<file path="config.mk">
export PLATFORM = asap7
export DESIGN_NAME = instr_fetch
export DESIGN_NICKNAME = d
export VERILOG_FILES = /design/src/rtl/instr_fetch.sv
export SDC_FILE = /design/constraint.sdc
export NUM_CORES = 1
export LEC_CHECK = 0
export BUFFER_PORTS_ARGS = -buffer_cell BUFx2_ASAP7_75t_R
export CAP_MARGIN = 15
export CORE_UTILIZATION = 60
export CORNER = WC
export CTS_BUF_LIST = BUFx4_ASAP7_75t_R BUFx8_ASAP7_75t_R
export CTS_CLUSTER_SIZE = 12
export DETAILED_ROUTE_END_ITERATION = 7
export PLACE_DENSITY = 0.77
export SYNTH_ARGS = -nofsm -noshare
export SYNTH_HDL_FRONTEND = slang
export SYNTH_SLANG_ARGS = --single-unit
</file>
<file path="constraint.sdc">
# times in ps, capacitances in fF
create_clock -name clk -period 680 [get_ports clk]
set_input_delay 34 -clock clk [delete_from_list [all_inputs] [get_ports clk]]
set_output_delay 34 -clock clk [all_outputs]
set_load 5 [all_outputs]
</file>
<file path="src/rtl/instr_fetch.sv">
// Program sequencer: loadable 16-word program store feeding decode over valid/ready.
// Optional INSTR_FETCH_LOOP_EN: PC wraps past the last word instead of halting.
module instr_fetch #(
  parameter int DEPTH  = 16,
  parameter int ADDR_W = 4
) (
  input  logic              clk,
  input  logic              rst_n,
  input  logic              load_en,
  input  logic [ADDR_W-1:0] load_addr,
  input  logic [15:0]       load_data,
  input  logic              start,
  input  logic              stop,
  input  logic              instr_ready,
  output logic [15:0]       instruction,
  output logic              instr_valid,
  output logic [ADDR_W-1:0] pc,
  output logic              busy,
  output logic              halted
);

  typedef enum logic [1:0] {IDLE, FETCH, ISSUE, HALT} state_t;

`ifdef INSTR_FETCH_LOOP_EN
  localparam bit LOOP_EN = 1'b1;
`else
  localparam bit LOOP_EN = 1'b0;
`endif

  state_t            state;
  logic [15:0]       mem [DEPTH];
  logic [ADDR_W-1:0] pc_nxt;
  logic [15:0]       cur_word, nxt_word;
  logic              cur_halt, nxt_halt, end_of_mem, load_ok, handshake;

  assign pc_nxt     = pc + ADDR_W'(1);
  assign cur_word   = mem[pc];
  assign nxt_word   = mem[pc_nxt];
  assign cur_halt   = &cur_word[15:12];
  assign nxt_halt   = &nxt_word[15:12];
  assign end_of_mem = (pc == ADDR_W'(DEPTH-1)) && !LOOP_EN;
  assign load_ok    = (state == IDLE) || (state == HALT);
  assign handshake  = instr_valid && instr_ready;

  assign busy   = (state == FETCH) || (state == ISSUE);
  assign halted = (state == HALT);

  // Program store is deliberately outside reset so a reset mid-run keeps the program.
  always_ff @(posedge clk) begin
    if (load_en && load_ok) mem[load_addr] <= load_data;
  end

  always_ff @(posedge clk) begin
    if (!rst_n) begin
      state       <= IDLE;
      instruction <= '0;
      instr_valid <= 1'b0;
      pc          <= '0;
    end else begin
      case (state)
        IDLE, HALT: begin
          if (start) begin
            pc    <= '0;
            state <= FETCH;
          end
        end
        FETCH: begin
          if (stop) begin
            instr_valid <= 1'b0;
            state       <= IDLE;
          end else if (cur_halt) begin
            instr_valid <= 1'b0;
            state       <= HALT;
          end else begin
            instruction <= cur_word;
            instr_valid <= 1'b1;
            state       <= ISSUE;
          end
        end
        ISSUE: begin
          if (stop) begin
            // A coincident handshake is consumed, but pc stays on it.
            instr_valid <= 1'b0;
            state       <= IDLE;
          end else if (handshake) begin
            if (end_of_mem) begin
              instr_valid <= 1'b0;
              state       <= HALT;
            end else begin
              pc <= pc_nxt;
              if (nxt_halt) begin
                instr_valid <= 1'b0;
                state       <= HALT;
              end else begin
                instruction <= nxt_word;
              end
            end
          end
        end
        default: state <= IDLE;
      endcase
    end
  end

endmodule

</file>
Yosys cells after proc, flatten, opt, wreduce, memory -nomap -nowiden
Memory sizes are Yosys's and may differ from the RTL's. A register that Yosys moved wholly into a read port is not among the register bits.
Cells that the tools add are included.
W data, S select, Z words.
{"block": "word_totals", "ramBits": 256, "inputBits": 26, "out_inout_bits": 23, "word_cells": 64, "n_memories": 1, "reg_bits": 23}
{"block": "classes", "n_eq_ne": 13, "addsub": 1, "n_mux": 31, "reduce_logical": 14}
{"memory": "mem", "depth": 16, "width": 16, "read_ports": 2, "rd_ports_with_merged_regs": 1, "write_ports": 1, "line": "31", "text": "logic [15:0] mem [DEPTH];"}
{"operator": "$mux W16", "count": 6}
{"operator": "$pmux W16 S2", "count": 1}
{"operator": "$mux W4", "count": 6}
{"operator": "$ne A2 B2 Y1 const B", "count": 7}
{"operator": "$mux W2", "count": 6}
{"operator": "$mux W1", "count": 9}
{"operator": "$pmux W4 S2", "count": 1}
{"operator": "$reduce_and A4 Y1", "count": 2}
{"operator": "$reduce_and A7 Y1", "count": 1}
{"operator": "$pmux W2 S3", "count": 1}
{"operator": "$reduce_and A3 Y1", "count": 2}
{"operator": "$reduce_and A5 Y1", "count": 1}
{"operator": "$add A4 B1 Y4 const B", "count": 1}
{"operator": "$eq A2 B2 Y1 const B", "count": 2}
{"operator": "$eq A4 B4 Y1 const B", "count": 1}
{"operator": "$ne A4 B4 Y1 const B", "count": 1}
{"operator": "$reduce_bool A2 Y1", "count": 2}
{"operator": "$ne A3 B3 Y1 const B", "count": 1}
{"operator": "$eq A2 B1 Y1 const B", "count": 1}
{"operator": "$logic_and A1 B1 Y1", "count": 2}
{"operator": "$logic_not A2 Y1", "count": 1}
{"operator": "$logic_or A1 B1 Y1", "count": 2}
{"operator": "$pmux W1 S2", "count": 1}
{"operator": "$reduce_or A2 Y1", "count": 1}

Depth between registers and ports, before layout
An unclocked memory read counts as a cell.
{"block": "depth", "word_depth": 8, "depth_mapped": 12}

Least setup slack after synthesis
Ideal clock, no wire load.
{"block": "synth_timing", "kind": "reg-to-reg", "from": "register pc[2]", "to": "register instruction[1]", "setup_time_ps": 28.3, "stages_incl_launch_ff": 11, "path_slack_ps": 131.1, "t_arrival_ps": 520.6, "period_less_slack_ps": 548.9, "path_cell_list": "DFFHQNx1 > NOR3x2 > OR3x1 > BUFx3 > OA33x2 > NAND3x1 > OR4x1 > AO22x2 > BUFx6f > AND4x1 > OA21x2"}
{"block": "synth_between", "elab_chain_cells": 7}
{"element": "start, declared", "line": "17", "text": "output logic [ADDR_W-1:0] pc,"}
{"element": "start signal, assigned", "line": "90", "text": "pc <= pc_nxt;"}
{"element": "$add A4 B1 Y4", "line": "36", "text": "assign pc_nxt = pc + ADDR_W'(1);"}
{"element": "$mem_v2 Z16 W16"}
{"element": "$mux W16", "line": "91", "text": "if (nxt_halt) begin"}
{"element": "$mux W16", "line": "86", "text": "if (end_of_mem) begin"}
{"element": "$mux W16", "line": "85", "text": "end else if (handshake) begin"}
{"element": "$mux W16", "line": "81", "text": "if (stop) begin"}
{"element": "$pmux W16 S2", "line": "60", "text": "case (state)"}
{"element": "end signal, assigned", "line": "75", "text": "instruction <= cur_word;"}
{"element": "end signal, assigned", "line": "95", "text": "instruction <= nxt_word;"}
{"element": "end, declared", "line": "15", "text": "output logic [15:0] instruction,"}
Parallel ways exist; a longest one is shown, timed or not. The select of a mux whose other input is x is not followed.
A chain may end at the register's enable or synchronous reset.

Worst setup path in the final report
{"block": "layout_timing", "from": "register pc[1]", "to": "register instruction[9]"}
Same word-level chain as after synthesis.

==> metrics.cfg <==
[status]
status=finished clean

[logic_synthesis]
synth-seq-cells=283
yosysUniqueCellTypes=33
ys_seq_area_share_pct=35.3
syn_inst=1977
avgSynthCellArea_um2=0.118
yosysWarningCount=1
syn-num-nets=2003
netlist_area_um2=234

[power]
p_switching_uw=671
combPwrFrac_pct=39.7
clkPwrFrac_pct=15.8
ir_drop_v=0.00237
switching_share_pct=31.9
internal_power_mw=1.43
power_density_nw_per_um2=8580
pwr-share-seq_pct=44.5
total_leakage_power_nw=2910

[worst_setup_path]
crit_path_end_kind=flip-flop
worst-path-max-fanout=92
arrival_ps=799
cp-start-kind=flip-flop
required_ps=813
crit_type=reg2reg

[clock_network]
ctsRootBufferMaster=BUFx4
cts_tree=done
clock_latency_ps=145
cts.htree.levels=2
cts.path.max_buffers=3
cts_buffers=36
clock_sinks=283
clk_pin_slew_ps=22
cts_setup_buffers=0

[finish]
antennaDiodeCount=0
utilization_pct=64.3
drive_gt1_share_pct=30.9
nets=2025
syn2layout_area_growth_pct=5.21
fillers=2059
mostFrequentLayoutCells=NAND2x1, DFFHQNx1, OA211x2, AO21x1, NOR2x1
final_common_cell=NAND2x1

[routing]
wl_um=5770
dr_wl_m4_um=792
vias_per_cell=8.27
drtIter0Drc=531
first_pass_iters=4
ant_nets=0
wl_m3_um=2810
wl_per_cell_um=2.66
drc_errors=0
drt-m2-wl_um=1990
vias=17900

[placed_design]
portBuffers=48
gp_congestion=0.588
pre_cts_ws_ps=38.1
hpwl_um=3540

[timing]
fmax_ghz=1.50
tightest_slew_ps=285
slew_violations=0
hold_viol=0
fin_crit_ps=666
slew_headroom_pct=10.9
fin_crit_sh_pct=98.0
fin_skew_ps=10.9
holdWs_ps=8.54
rsz0062_at_grt=no
setup_viol=0
worst_slack_ps=13.7
tns_ps=0

[grt]
grt_max_degree=99
grt_first_pass_wirelength_um=8630
grt-ovfl-total=0
track_usage_pct=14.4
grt_pass1_vias=15800

[floorplanning]
dieWidth_um=21.7
ioPinCount=49
die-area_um2=472
die_y_um=21.7
core_area_um2=382
start_util_pct=61.1
rows=72

[min_path]
hold_path_class=in2reg

[job]
drv_cap=0

## sequential cells by signal (all words and copies together) (netlist names), named ones only
signal / count
mem: 256
state: 2
pc: 4
instr_valid: 1
instruction: 16
## cells in the mapped netlist (all sizes together)
cell type / n / share of area, %
AOI211: 4 / 0.30
OAI22: 8 / 0.50
AND4: 15 / 0.66
OR2: 1 / 0.037
AND2: 20 / 0.77
DFFHQN: 283 / 35
NOR3: 1 / 0.12
XNOR2: 2 / 0.14
AOI221: 1 / 0.087
OA211: 254 / 13
OA33: 12 / 0.75
NAND2: 303 / 11
OR5: 2 / 0.10
AOI22: 1 / 0.062
NOR2: 215 / 8.1
NAND3: 4 / 0.27
AND3: 25 / 0.94
OA21: 100 / 4.4
AO32: 9 / 0.45
OR4: 10 / 0.44
AO21: 250 / 9.4
INV: 187 / 3.5
AO22: 1 / 0.062
BUF: 174 / 6.0
OR3: 93 / 3.5
OAI21: 2 / 0.10
## cell families after synthesis
kind of cell	count (synthesis)	synth area share, %
AOI/OAI and AO/OA	642	28.7
xor gates and xnor gates	2	0.137
buffers and inverters	361	9.54
DFF	283	35.3
and+or+nand+nor	689	26.3
## worst max-delay path: stages, from the launching register on
cell and delay [ps]:
DFFHQNx3 118, BUFx6f 102, BUFx3 124, NAND2x1 27
OA211x2 57, OR3x1 47, AO21x1 33, AND4x1 26
OA211x2 47, OA21x2 37
## final timing paths
kind         startpoint             end  slack [ps]  cells after the start
max reg2reg       pc[1]  instruction[9]          14                      9
min reg2reg   mem[0][2]       mem[0][2]          98                      2
min               start        state[0]           9                      6
max               pc[1]  instruction[9]          14                      9
## area by class of cell
class	instances	area, µm²	area share, %
Multi-Input combinational cell	1333	129	52.4
Sequential cell	283	82.7	33.6
Timing Repair Buffer	158	12.7	5.16
Clock buffer	56	8.70	3.54
Inverter	187	8.28	3.37
Tap cell	144	4.20	1.71
Clock inverter	8	0.467	0.190
## through the flow
| step | power [mW] | std cells | area (µm²) |
|---|---|---|---|
| 6_report | 2.11 | 2169 | 246 |
| 5_1_grt | 2.17 | 2169 | 246 |
| 4_1_cts | 2.10 | 2162 | 245 |
| 3_5_place_dp | 1.77 | 2057 | 233 |
| 3_3_place_gp | 1.76 | 2057 | 233 |
| 2_1_floorplan | 1.67 | 1977 | 234 |
## routing by layer
| layer | GRT usage, % | share of wire (%) | up-vias |
|---|---|---|---|
| M4 | 3.03 | 14 | 142 |
| M1 | - | - | 6782 |
| M2 | 34.1 | 35 | 9686 |
| M5 | 3.00 | 2.9 | 0 |
| M6 | 0 | 0 | 0 |
| M3 | 29.7 | 49 | 1325 |
| M7 | 0 | 0 | - |
## power by group through the flow
stage | sequential (mW) | combinational, mW | clock [mW]
2_1_floorplan | 0.928 | 0.744 | 0
3_3_place_gp | 0.950 | 0.808 | 0
3_5_place_dp | 0.950 | 0.819 | 0
4_1_cts | 0.938 | 0.828 | 0.331
5_1_grt | 0.952 | 0.875 | 0.346
6_report | 0.938 | 0.837 | 0.332
## timing repair
item / 4_1_cts / 5_1_grt
hold endpoints to repair: 277 / 20
hold buffers: 41 / 7
gates resized for setup: 0 / 0
(Power assumes the default switching activity.)
